Note: the PDK is modified. The flow below ran on IHP SG13G2 with a modified .lib file, in which the cells' delays, pin capacitances and power were randomly rescaled. The results are therefore not those of the original IHP SG13G2. The other PDK files (.lef, .gds, wire RC) are unchanged.

## config.mk

```make
export PLATFORM = ihp-sg13g2
export DESIGN_NAME = univ_shift_reg
export DESIGN_NICKNAME = d
export VERILOG_FILES = /design/src/rtl/univ_shift_reg.sv
export SDC_FILE = /design/constraint.sdc
export NUM_CORES = 1
export LEC_CHECK = 0
export BUFFER_PORTS_ARGS = -buffer_cell sg13g2_buf_2
export CAP_MARGIN = 25
export CORE_MARGIN = 20
export CORE_UTILIZATION = 29
export DETAILED_ROUTE_END_ITERATION = 10
export GPL_ROUTABILITY_DRIVEN = 0
export LIB_FILES = /design/modified/sg13g2_stdcell_typ_1p20V_25C.lib
export PLACE_DENSITY = 0.53
export SLEW_MARGIN = 20
export SYNTH_ARGS = -nofsm -noshare
export SYNTH_HDL_FRONTEND = slang
export SYNTH_SLANG_ARGS = --single-unit
export TNS_END_PERCENT = 10
```

## constraint.sdc

```tcl
create_clock -name clock -period 3.12 [get_ports clock]
set_input_delay 0.468 -clock clock [delete_from_list [all_inputs] [get_ports clock]]
set_output_delay 0.468 -clock clock [all_outputs]
set_load 0.05 [all_outputs]
```

## src/rtl/univ_shift_reg.sv

```systemverilog
// ---------------------------------------------------------------------------
// univ_shift_reg
//
// WIDTH-bit universal register with an asynchronous preset. Each rising
// clock edge applies one selectable next-state function: hold, parallel
// load, logical shift left/right, rotate left/right, or count up/down.
// It is a general-purpose state element for serial links, LFSR seeds and
// event counters.
//
// Optional feature: define USR_PARITY_EN to add the 'parity' output. It
// carries the XOR of all q bits and is derived combinationally from q.
//
// Parameters
//   WIDTH       register width in bits (2..64)
//   PRESET_VAL  value forced onto q while preset is high
//
// Ports
//   clock   in   rising-edge clock
//   preset  in   asynchronous active-high preset, q = PRESET_VAL
//   sclr    in   synchronous clear to 0; wins over en and mode
//   en      in   next-state enable; 0 holds q
//   mode    in   next-state function select
//   d       in   parallel load data
//   sin_l   in   serial input entering the MSB on shift right
//   sin_r   in   serial input entering bit 0 on shift left
//   q       out  registered state
//   sout_l  out  q[WIDTH-1]
//   sout_r  out  q[0]
//   wrap    out  registered one-cycle pulse when the counter wraps
//   parity  out  ^q (present only with USR_PARITY_EN)
// ---------------------------------------------------------------------------
module univ_shift_reg #(
    parameter int               WIDTH      = 8,
    parameter logic [WIDTH-1:0] PRESET_VAL = {WIDTH{1'b1}}
) (
    input  logic             clock,
    input  logic             preset,
    input  logic             sclr,
    input  logic             en,
    input  logic [2:0]       mode,
    input  logic [WIDTH-1:0] d,
    input  logic             sin_l,
    input  logic             sin_r,
    output logic [WIDTH-1:0] q,
    output logic             sout_l,
    output logic             sout_r,
`ifdef USR_PARITY_EN
    output logic             wrap,
    output logic             parity
`else
    output logic             wrap
`endif
);

    typedef enum logic [2:0] {
        MODE_HOLD = 3'b000,
        MODE_LOAD = 3'b001,
        MODE_SHL  = 3'b010,
        MODE_SHR  = 3'b011,
        MODE_ROL  = 3'b100,
        MODE_ROR  = 3'b101,
        MODE_UP   = 3'b110,
        MODE_DOWN = 3'b111
    } mode_t;

    localparam logic [WIDTH-1:0] ONE  = {{(WIDTH-1){1'b0}}, 1'b1};
    localparam logic [WIDTH-1:0] ZERO = '0;
    localparam logic [WIDTH-1:0] ONES = '1;

    logic [WIDTH-1:0] q_nxt;
    logic             wrap_nxt;

    // Next-state selection. The priority order is sclr, then enable,
    // then mode. wrap_nxt is raised only on the two counter wrap cases.
    always_comb begin
        q_nxt    = q;
        wrap_nxt = 1'b0;
        if (sclr) begin
            q_nxt = ZERO;
        end else if (en) begin
            case (mode_t'(mode))
                MODE_HOLD: q_nxt = q;
                MODE_LOAD: q_nxt = d;
                MODE_SHL:  q_nxt = {q[WIDTH-2:0], sin_r};
                MODE_SHR:  q_nxt = {sin_l, q[WIDTH-1:1]};
                MODE_ROL:  q_nxt = {q[WIDTH-2:0], q[WIDTH-1]};
                MODE_ROR:  q_nxt = {q[0], q[WIDTH-1:1]};
                MODE_UP: begin
                    q_nxt    = q + ONE;
                    wrap_nxt = (q == ONES);
                end
                MODE_DOWN: begin
                    q_nxt    = q - ONE;
                    wrap_nxt = (q == ZERO);
                end
                default: q_nxt = q;
            endcase
        end
    end

    // State register. The preset acts immediately and discards any
    // shift or count that is in progress.
    always_ff @(posedge clock or posedge preset) begin
        if (preset) begin
            q    <= PRESET_VAL;
            wrap <= 1'b0;
        end else begin
            q    <= q_nxt;
            wrap <= wrap_nxt;
        end
    end

    assign sout_l = q[WIDTH-1];
    assign sout_r = q[0];

`ifdef USR_PARITY_EN
    assign parity = ^q;
`endif

endmodule

```

## ihp-sg13g2_excerpts/config.mk

```make
# Excerpt of ihp-sg13g2/config.mk
# The design's config.mk overrides what is set with ?=.
export DONT_USE_CELLS += \
sg13g2_lgcp_1 \
sg13g2_sighold \
sg13g2_slgcp_1 \
sg13g2_dfrbp_2
export IO_PLACER_V ?= Metal2
export IO_PLACER_H ?= Metal3
export MIN_ROUTING_LAYER    ?= Metal2
export MAX_ROUTING_LAYER    ?= Metal5
```

## ihp-sg13g2_excerpts/tech.lef

```lef
# Excerpt of ihp-sg13g2/lef/sg13g2_tech.lef
LAYER Metal2
  TYPE ROUTING ;
  DIRECTION VERTICAL ;
  PITCH 0.48 ;
  WIDTH 0.20 ;
END Metal2
LAYER Metal3
  TYPE ROUTING ;
  DIRECTION HORIZONTAL ;
  PITCH 0.42 ;
  WIDTH 0.20 ;
END Metal3
LAYER Metal4
  TYPE ROUTING ;
  DIRECTION VERTICAL ;
  PITCH 0.48 ;
  WIDTH 0.20 ;
END Metal4
LAYER Metal5
  TYPE ROUTING ;
  DIRECTION HORIZONTAL ;
  PITCH 0.42 ;
  WIDTH 0.20 ;
END Metal5
# Excerpt of ihp-sg13g2/lef/sg13g2_stdcell.lef
SITE CoreSite
  CLASS CORE ;
  SIZE 0.48 BY 3.78 ;
END CoreSite
```

## ihp-sg13g2_excerpts/setRC.tcl

```tcl
# Excerpt of ihp-sg13g2/setRC.tcl
# kohm/um and pF/um, for estimates until the routed wires are extracted.
set_layer_rc -layer Metal2 -resistance 2.53519E-03 -capacitance 1.69121E-04
set_layer_rc -layer Metal3 -resistance 1.54329E-03 -capacitance 1.82832E-04
set_layer_rc -layer Metal4 -resistance 6.31424E-04 -capacitance 1.66454E-04
set_layer_rc -layer Metal5 -resistance 6.84051E-04 -capacitance 8.57431E-05
set_wire_rc -signal -resistance 2.07259E-03 -capacitance 1.73072E-04
set_wire_rc -clock -resistance 2.48603E-03 -capacitance 1.44812E-04
```

## ihp-sg13g2_excerpts/modified/cells.lib

```liberty
/* modified .lib: these are not the original PDK's values */
/* An excerpt, not the whole library; the values are the modified ones that the flow read. It holds,
   for a selection of cell families, the type with the most instances after synthesis. Some cells of
   the worst setup path after layout are included. Delay tables are given for some arcs of that
   path, cut to the rows and columns near its slews and loads. The other tables are samples, cut to
   their first index points. Other cells, attributes and tables are omitted. */
/* /design/modified/sg13g2_stdcell_typ_1p20V_25C.lib (modified) */
library (sg13g2_stdcell_typ_1p20V_25C) {
  delay_model : table_lookup;
  capacitive_load_unit (1,pf);
  leakage_power_unit : "1pW";
  time_unit : "1ns";
  voltage_unit : "1V";
  nom_voltage : 1.2;
  power_lut_template (POWER_7x7ds1) {
    variable_1 : input_transition_time;
    variable_2 : total_output_net_capacitance;
  }
  lu_table_template (TIMING_DELAY_7x7ds1) {
    variable_1 : input_net_transition;
    variable_2 : total_output_net_capacitance;
  }
  power_lut_template (passive_POWER_7x1ds1) {
    variable_1 : input_transition_time;
  }
  cell (sg13g2_a21oi_1) {
    area : 9.072;
    cell_leakage_power : 80.1339;
    pin (Y) {
      direction : "output";
      function : "!((A1*A2)+B1)";
      timing () {
        related_pin : "A1";
        timing_sense : negative_unate;
        timing_type : combinational;
        cell_rise (TIMING_DELAY_7x7ds1) {
          index_1 ("0.0186, 0.0966");
          index_2 ("0.001, 0.0234, 0.039");
          values ( \
            "0.0295534, 0.112583, 0.169304", \
            "0.0457681, 0.133032, 0.19002" \
          );
        }
      }
    }
    pin (A1) {
      direction : "input";
      capacitance : 0.00295364;
    }
    pin (A2) {
      direction : "input";
      capacitance : 0.0029885;
    }
    pin (B1) {
      direction : "input";
      capacitance : 0.00282072;
    }
  }
  cell (sg13g2_and2_1) {
    area : 9.072;
    cell_leakage_power : 143.114;
    pin (X) {
      direction : "output";
      function : "(A*B)";
      timing () {
        related_pin : "A";
        timing_sense : positive_unate;
        timing_type : combinational;
        cell_rise (TIMING_DELAY_7x7ds1) {
          index_1 ("0.0186, 0.0966, 0.174");
          index_2 ("0.001, 0.0234, 0.039");
          values ( \
            "0.0682864, 0.139134, 0.184149", \
            "0.101442, 0.173292, 0.218228", \
            "0.123199, 0.195901, 0.241069" \
          );
        }
      }
    }
    pin (A) {
      direction : "input";
      capacitance : 0.00254256;
    }
    pin (B) {
      direction : "input";
      capacitance : 0.00253612;
    }
  }
  cell (sg13g2_buf_1) {
    area : 7.2576;
    cell_leakage_power : 68.3965;
    pin (X) {
      direction : "output";
      function : "A";
      timing () {
        related_pin : "A";
        timing_sense : positive_unate;
        timing_type : combinational;
        cell_rise (TIMING_DELAY_7x7ds1) {
          index_1 ("0.0186, 0.0966");
          index_2 ("0.0234, 0.039");
          values ( \
            "0.0853331, 0.117579", \
            "0.110429, 0.142727" \
          );
        }
      }
    }
    pin (A) {
      direction : "input";
      capacitance : 0.00278397;
    }
  }
  cell (sg13g2_dfrbpq_1) {
    area : 48.9888;
    cell_leakage_power : 449.254;
    pin (Q) {
      direction : "output";
      function : "IQ";
      timing () {
        related_pin : "CLK";
        timing_sense : non_unate;
        timing_type : rising_edge;
        cell_rise (TIMING_DELAY_7x7ds1) {
          index_1 ("0.0186, 0.0966, 0.174");
          index_2 ("0.001, 0.0234");
          values ( \
            "0.17038, 0.241496", \
            "0.211332, 0.283075", \
            "0.239312, 0.310923" \
          );
        }
      }
    }
    pin (CLK) {
      direction : "input";
      capacitance : 0.00274198;
      internal_power () {
        rise_power (passive_POWER_7x1ds1) {
          index_1 ("0.0186, 0.0966");
          values ( \
            "0.00718042, 0.00692933" \
          );
        }
      }
    }
    pin (D) {
      direction : "input";
      capacitance : 0.00140542;
    }
    pin (RESET_B) {
      direction : "input";
      capacitance : 0.00503579;
    }
    ff (IQ,IQN) {
      clear : "RESET_B'";
      clocked_on : "CLK";
      next_state : "D";
    }
  }
  cell (sg13g2_inv_1) {
    area : 5.4432;
    cell_leakage_power : 59.223;
    pin (Y) {
      direction : "output";
      function : "!(A)";
      timing () {
        related_pin : "A";
        timing_sense : negative_unate;
        timing_type : combinational;
        cell_rise (TIMING_DELAY_7x7ds1) {
          index_1 ("0.0186, 0.0966, 0.174");
          index_2 ("0.001, 0.0234");
          values ( \
            "0.013984, 0.0577299", \
            "0.0270867, 0.0866177", \
            "0.0336323, 0.1095" \
          );
        }
      }
    }
    pin (A) {
      direction : "input";
      capacitance : 0.00338359;
    }
  }
  cell (sg13g2_mux2_1) {
    area : 18.144;
    cell_leakage_power : 234.022;
    pin (X) {
      direction : "output";
      function : "(!S*A0)+(S*A1)";
      timing () {
        related_pin : "A0";
        timing_sense : positive_unate;
        timing_type : combinational;
        cell_rise (TIMING_DELAY_7x7ds1) {
          index_1 ("0.0966, 0.174");
          index_2 ("0.001, 0.0234");
          values ( \
            "0.100319, 0.162475", \
            "0.121489, 0.184428" \
          );
        }
      }
    }
    pin (A0) {
      direction : "input";
      capacitance : 0.00333666;
    }
    pin (A1) {
      direction : "input";
      capacitance : 0.00346153;
    }
    pin (S) {
      direction : "input";
      capacitance : 0.00606037;
    }
  }
  cell (sg13g2_nand3_1) {
    area : 9.072;
    cell_leakage_power : 61.9012;
    pin (Y) {
      direction : "output";
      function : "!(A*B*C)";
      internal_power () {
        related_pin : "C";
        rise_power (POWER_7x7ds1) {
          index_1 ("0.0186, 0.0966");
          index_2 ("0.001, 0.0234, 0.039");
          values ( \
            "0.00204897, 0.00205935, 0.00202484", \
            "0.001864, 0.0019664, 0.00196134" \
          );
        }
      }
    }
    pin (A) {
      direction : "input";
      capacitance : 0.00282217;
    }
    pin (B) {
      direction : "input";
      capacitance : 0.0029493;
    }
    pin (C) {
      direction : "input";
      capacitance : 0.00291959;
    }
  }
  cell (sg13g2_nand3b_1) {
    area : 12.7008;
    pin (Y) {
      direction : "output";
      function : "!(!A_N*B*C)";
      timing () {
        related_pin : "C";
        timing_sense : negative_unate;
        timing_type : combinational;
        cell_fall (TIMING_DELAY_7x7ds1) {
          index_1 ("0.0186, 0.0966, 0.174");
          index_2 ("0.001, 0.0234, 0.039, 0.0648");
          values ( \
            "0.057223, 0.186495, 0.27505, 0.421501", \
            "0.0809606, 0.215603, 0.304633, 0.451284", \
            "0.0968335, 0.240377, 0.330565, 0.477578" \
          );
        }
      }
    }
    pin (A_N) {
      direction : "input";
      capacitance : 0.00217811;
    }
    pin (B) {
      direction : "input";
      capacitance : 0.00291363;
    }
    pin (C) {
      direction : "input";
      capacitance : 0.00293004;
    }
  }
  cell (sg13g2_nor3_1) {
    area : 9.072;
    cell_leakage_power : 56.0996;
    pin (Y) {
      direction : "output";
      function : "!(A+B+C)";
    }
    pin (A) {
      direction : "input";
      capacitance : 0.00313142;
    }
    pin (B) {
      direction : "input";
      capacitance : 0.00314315;
    }
    pin (C) {
      direction : "input";
      capacitance : 0.00301471;
    }
  }
  cell (sg13g2_nor4_2) {
    area : 21.7728;
    pin (Y) {
      direction : "output";
      function : "!(A+B+C+D)";
      timing () {
        related_pin : "B";
        timing_sense : negative_unate;
        timing_type : combinational;
        cell_rise (TIMING_DELAY_7x7ds1) {
          index_1 ("0.174, 0.3294");
          index_2 ("0.001, 0.0468");
          values ( \
            "0.111213, 0.321856", \
            "0.128276, 0.352055" \
          );
        }
      }
    }
    pin (A) {
      direction : "input";
      capacitance : 0.00598924;
    }
    pin (B) {
      direction : "input";
      capacitance : 0.00594585;
    }
    pin (C) {
      direction : "input";
      capacitance : 0.00589894;
    }
    pin (D) {
      direction : "input";
      capacitance : 0.00575533;
    }
  }
  cell (sg13g2_o21ai_1) {
    area : 9.072;
    cell_leakage_power : 96.2464;
    pin (Y) {
      direction : "output";
      function : "!((A1+A2)*B1)";
      timing () {
        related_pin : "A1";
        timing_sense : negative_unate;
        timing_type : combinational;
        cell_rise (TIMING_DELAY_7x7ds1) {
          index_1 ("0.0186, 0.0966, 0.174");
          index_2 ("0.001, 0.0234");
          values ( \
            "0.0494627, 0.165484", \
            "0.0705577, 0.189464", \
            "0.0842742, 0.209986" \
          );
        }
      }
      internal_power () {
        related_pin : "B1";
        rise_power (POWER_7x7ds1) {
          index_1 ("0.0186, 0.0966");
          index_2 ("0.001, 0.0234, 0.039");
          values ( \
            "0.00132913, 0.00173218, 0.0017262", \
            "0.00120876, 0.00154695, 0.00157753" \
          );
        }
      }
    }
    pin (A1) {
      direction : "input";
      capacitance : 0.00397843;
    }
    pin (A2) {
      direction : "input";
      capacitance : 0.00394191;
    }
    pin (B1) {
      direction : "input";
      capacitance : 0.00378736;
    }
  }
  cell (sg13g2_or2_1) {
    area : 9.072;
    cell_leakage_power : 142.47;
    pin (X) {
      direction : "output";
      function : "(A+B)";
      timing () {
        related_pin : "A";
        timing_sense : positive_unate;
        timing_type : combinational;
        cell_rise (TIMING_DELAY_7x7ds1) {
          index_1 ("0.0186, 0.0966, 0.174");
          index_2 ("0.001, 0.0234");
          values ( \
            "0.0467844, 0.101543", \
            "0.0776302, 0.132823", \
            "0.0975225, 0.153437" \
          );
        }
      }
    }
    pin (A) {
      direction : "input";
      capacitance : 0.00293781;
    }
    pin (B) {
      direction : "input";
      capacitance : 0.00273357;
    }
  }
  cell (sg13g2_xnor2_1) {
    area : 14.5152;
    cell_leakage_power : 116.86;
    pin (Y) {
      direction : "output";
      function : "!(A^B)";
      timing () {
        related_pin : "A";
        timing_sense : non_unate;
        timing_type : combinational;
        cell_rise (TIMING_DELAY_7x7ds1) {
          index_1 ("0.0186, 0.0966");
          index_2 ("0.001, 0.0234");
          values ( \
            "0.0456927, 0.156589", \
            "0.0688278, 0.18361" \
          );
        }
      }
    }
    pin (A) {
      direction : "input";
      capacitance : 0.00618397;
    }
    pin (B) {
      direction : "input";
      capacitance : 0.00559714;
    }
  }
}
```

Results with the modified .lib:
; ---- Yosys cells after proc, flatten, opt, wreduce, memory -nomap -nowiden
; Cells that the tools add are included.
[word_totals]
ff_bits = 9
inputBits = 17
out_inout_bits = 11
[classes]
addsub = 2
n_eq_ne = 9
n_mux = 6
reduce_logical = 4
[op_table]
columns = operator, n
row1 = $pmux W8 S7, 1
row2 = $mux W8, 2
row3 = $eq A3 B3 Y1 const B, 4
row4 = $add A8 B1 Y8 const B, 1
row5 = $eq A8 B8 Y1 const B, 1
row6 = $logic_not A8 Y1, 1
row7 = $sub A8 B1 Y8 const B, 1
row8 = $eq A3 B2 Y1 const B, 2
row9 = $eq A3 B1 Y1 const B, 1
row10 = $logic_not A3 Y1, 1
row11 = $mux W1, 2
row12 = $ne A2 B2 Y1 const B, 1
row13 = $pmux W1 S2, 1
row14 = $reduce_and A2 Y1, 1
row15 = $reduce_bool A2 Y1, 1

; ---- Depth between registers and ports, before layout
[logic_depth]
word_depth = 4
mapped_depth = 7
ltp_nobuf = 5

; ---- Worst setup path before layout
; No wires, ideal clock.
[synth_path]
path_kind = input -> register
from = input mode[0]
to = register q[7]
arrival_ns = 1.114
setup_slack_ns = 1.877
path_stages = 7
cell_sequence = buf_8 nand3b_1 buf_4 nor4_2 mux2_1 mux2_1 nor2_1
[synth_via]
elab_chain_len = 4
elab_cells_between_ends = 13
[synth_rtl]
columns = item, line
row1 = start: declaration, 40  ; input logic [2:0] mode,
row2 = $eq A3 B1 Y1 (tied with other cells), 81  ; case (mode_t'(mode))
row3 = $pmux W8 S7, 81
row4 = $mux W8, 80  ; end else if (en) begin
row5 = $mux W8, 78  ; if (sclr) begin
row6 = end signal: assignment, 108  ; q <= q_nxt;
row7 = end: declaration, 44  ; output logic [WIDTH-1:0] q,
; Parallel ways exist; a longest one is shown, timed or not. The select of a mux whose other input is x is not followed.
; A chain may end at the register's enable or synchronous reset.

; ---- Worst setup path after layout
[layout_path]
from = input mode[1]
to = register q[7]
; Same word-level chain as after synthesis.

; ---- Cells and area after synthesis, for the excerpt's cell types
[synth_cell_usage]
columns = cell_type, n, total_area_um2
row1 = o21ai_1, 18, 163.3
row2 = nand3_1, 17, 154.2
row3 = a21oi_1, 13, 117.9
row4 = inv_1, 11, 59.9
row5 = dfrbpq_1, 9, 440.9
row6 = nor3_1, 9, 81.6
row7 = buf_1, 9, 65.3
row8 = and2_1, 7, 63.5
row9 = nand3b_1, 5, 63.5
row10 = mux2_1, 3, 54.4
row11 = xnor2_1, 2, 29.0
row12 = or2_1, 2, 18.1
row13 = nor4_2, 1, 21.8
row14 = types not in the excerpt (17), 54, 560.6
row15 = total, 160, 1894.2

; ---- Slew, load and delay along the final worst setup path
; With extracted wires. A load is pins plus wire; the timer also models wire resistance, so a delay can differ from the table's value at that load.
[layout_path_start]
path_kind = input -> register
input_arrival_ns = 0.4680
[layout_arcs]
columns = cell_type, arc, edge_in_out, wire_delay_in_ns, input_transition_ns, load_pF, arc_delay_ns, t_out_ns
row1 = buf_2, A->X, rise->rise, 0.0000, 0.0001, 0.0330, 0.0707, 0.5387
row2 = buf_1, A->X, rise->rise, 0.0004, 0.0562, 0.0317, 0.1145, 0.6536
row3 = nand3b_1, C->Y, rise->fall, 0.0001, 0.0999, 0.0338, 0.2755, 0.9292
row4 = nor4_2, B->Y, fall->rise, 0.0010, 0.2806, 0.0186, 0.2070, 1.1372
row5 = mux2_1, A0->X, rise->rise, 0.0001, 0.1664, 0.0082, 0.1395, 1.2768
row6 = mux2_1, S->X, rise->fall, 0.0001, 0.0455, 0.0047, 0.1432, 1.4202
row7 = nor2_1, A->Y, fall->rise, 0.0000, 0.0349, 0.0025, 0.0417, 1.4619
[layout_path_end]
arrival_ns = 1.4619
required_time_ns = 3.1136
setup_slack_ns = 1.6517

Results with the modified .lib:
==> flow_summary_export.csv <==
group,metric,value,unit
floorplanning,dieArea,14600,um^2
routing,drt-total-wl,5080,um
final_layout,nets,212,
sta,clock.fmax,681,MHz
sta,fin_ws,1.65,ns
setup_path,r2r-end,"q[7]",
sta,fin_crit,1.47,ns
clock_network,cts_max_level,1,
setup_path,critPathKind,"input port to register",
floorplanning,num_tap_cells,0,
placed_design,post-place-ws,1.55,ns
floorplanning,rows,20,
routing,avgRoutedWirePerCell,26.2,um
routing,drt_iter0_markers,66,
placed_design,io_buffers,27,
power,ir_drop,0.784,mV
logic_synthesis,netlist_top_cells_area,"dfrbpq_1 (23%), o21ai_1 (8.6%), nand3_1 (8.1%)",
final_layout,final_util,0.359,
setup_path,required,3.11,ns
clock_network,hold_buffers,0,
logic_synthesis,yosys_warnings,1,
logic_synthesis,yosysTopAreaCell,"dfrbpq_1",
sta,relSlewSlack,0.888,
routing,wl_metal3,2290,um
setup_path,timing.rr.start,"q[0]",
setup_path,crit_fanout,8,
setup_path,reg2regPathDepth,5,
clock_network,ctsRootBufferMaster,"buf_4",
placed_design,hpwlAfterDp,4180,um
sta,tns,0,ns
sta,holdWs,0.369,ns
routing,first_pass_iters,4,
sta,finalSetupViolations,0,
global_routing,grt_max_degree,9,
min_path,min_path_cells,2,
routing,wl_metal4,144,um
setup_path,cp-startpoint,"mode[1]",
floorplanning,io_pins,28,
routing,wl_metal2,2640,um
clock_network,clk_path_buf_depth,2,
logic_synthesis,synth.avg_cell_area,11.8,um^2
clock_network,clkSinkCount,9,
logic_synthesis,syn-cell-area,1890,um^2
power,power_density,131,nW/um^2
setup_path,worst_ep_arrival_time,1.46,ns
flow_run,maxCapViolations,0,
floorplanning,die_w,121,um
logic_synthesis,syn_inst,160,
global_routing,overflow,0,
sta,drv_slew,0,
run_status,status,"complete, no violations",
routing,drcViolationCount,0,
final_layout,area_growth_syn_to_layout,15.4,%
final_layout,final_cell_mix,"buf_2 (27), o21ai_1 (18), nand3_1 (17)",
clock_network,clk_latency,0.12,ns
sta,rsz0062_at_grt,"no",
sta,clock-skew-final,0.000303,ns
setup_path,cp-end-kind,"register",
clock_network,path_clk_slew,0.03,ns
logic_synthesis,ys_ff_latch,9,
final_layout,n_antenna_cell,0,
routing,dr_total_vias,1269,
setup_path,start_kind,"input port",
logic_synthesis,seq_area_frac_synth,0.233,
sta,finalHoldViolations,0,
floorplanning,fp.dieH,121,um
global_routing,grt_pass1_vias,1294,
routing,final_antenna_net_count,0,
floorplanning,initial_core_util,0.311,
setup_path,crit_end,"q[7]",
sta,finalCritPeriodShare,0.471,
sta,fanout_violations,0,
global_routing,grt_pass1_wl,8090,um
power,power_leakage,292,nW
logic_synthesis,synth_cell_types,30,
final_layout,final_common_cell,"buf_2",
final_layout,drive_above_1_share,0.165,
logic_synthesis,yosys.area.top_type_share,0.233,
routing,via_per_inst,6.54,
clock_network,cts_tree,"done",
global_routing,grt_use_total,0.0490,
clock_network,cts_setup_buffers,0,
clock_network,cts-resized-gates,0,
setup_path,timing.reg2reg.setup_slack,1.97,ns
global_routing,antenna_found_initial,0,
min_path,hp-class,"register to register",
logic_synthesis,syn_nets,177,
clock_network,cts_buffers,3,
sta,worst_slew_pin_slew,0.281,ns
floorplanning,core,6100,um^2
==> sequential cells by signal, summed over array words and instances (netlist names) <==
signal and count:
q 8, wrap 1
==> where the power goes <==
group	switching (W)	internal (W)
clock network	0.0000274	0.0000245
logic	0.0000828	0.0000369
registers	0.0000106	0.000104
==> per-stage QoR <==
step                      total power, W  cell area [um^2]  cells
after floorplan                 0.000199              1890    160
after global placement          0.000232              2140    190
after detailed placement        0.000235              2140    190
after CTS                       0.000287              2190    194
after global routing            0.000305              2190    194
final                           0.000286              2190    194
==> critical path: stages <==
cell      delay, ns
buf_2          0.07
buf_1          0.11
nand3b_1       0.28
nor4_2         0.21
mux2_1         0.14
mux2_1         0.14
nor2_1         0.04
==> synthesized netlist by cell type <==
cell,instances
a221oi_1,5
nand3_1,17
buf_1,9
nor4_2,1
or2_1,2
a21oi_1,13
buf_8,1
and3_1,2
nor2b_1,7
nand2_2,1
and4_1,2
nor2_1,7
a21o_1,1
o21ai_1,18
dfrbpq_1,9
mux2_1,3
buf_4,1
or3_1,1
xnor2_1,2
nand4_1,6
a22oi_1,2
nor4_1,2
nand2_1,8
nand2b_1,6
buf_2,1
xor2_1,1
nand3b_1,5
nor3_1,9
inv_1,11
and2_1,7
==> layer usage <==
layer,up-vias,global-route usage,share of wire
Metal3,35,0.0773,0.45
Metal1,648,-,-
Metal4,0,0.00265,0.028
Metal5,-,0,0
Metal2,586,0.122,0.52
==> cell families (layout without fill, tap and decap cells) <==
group / after synthesis / count (layout) / synth area share
simple gates: 83 / 83 / 0.420
compound gates: 39 / 39 / 0.205
buf+inv: 23 / 57 / 0.0910
flops: 9 / 9 / 0.233
xor+xnor: 3 / 3 / 0.0230
mux: 3 / 3 / 0.0287
==> worst min-delay path by stage <==
| stage | start | end | slack, ns |
|---|---|---|---|
| floorplan | q[7] | wrap | 0.33 |
| global placement | q[2] | q[2] | 0.36 |
| detailed placement | q[1] | q[1] | 0.36 |
| CTS | q[1] | q[1] | 0.37 |
| global route | q[1] | q[1] | 0.40 |
| finish | q[1] | q[1] | 0.37 |
==> layout make-up <==
| class | count | area, um^2 |
|---|---|---|
| Fill cell | 440 | 3910 |
| Multi-Input combinational cell | 128 | 1280 |
| Sequential cell | 9 | 441 |
| Timing Repair Buffer | 42 | 354 |
| Inverter | 11 | 59.9 |
| Clock buffer | 4 | 50.8 |
(Power assumes the default switching activity.)
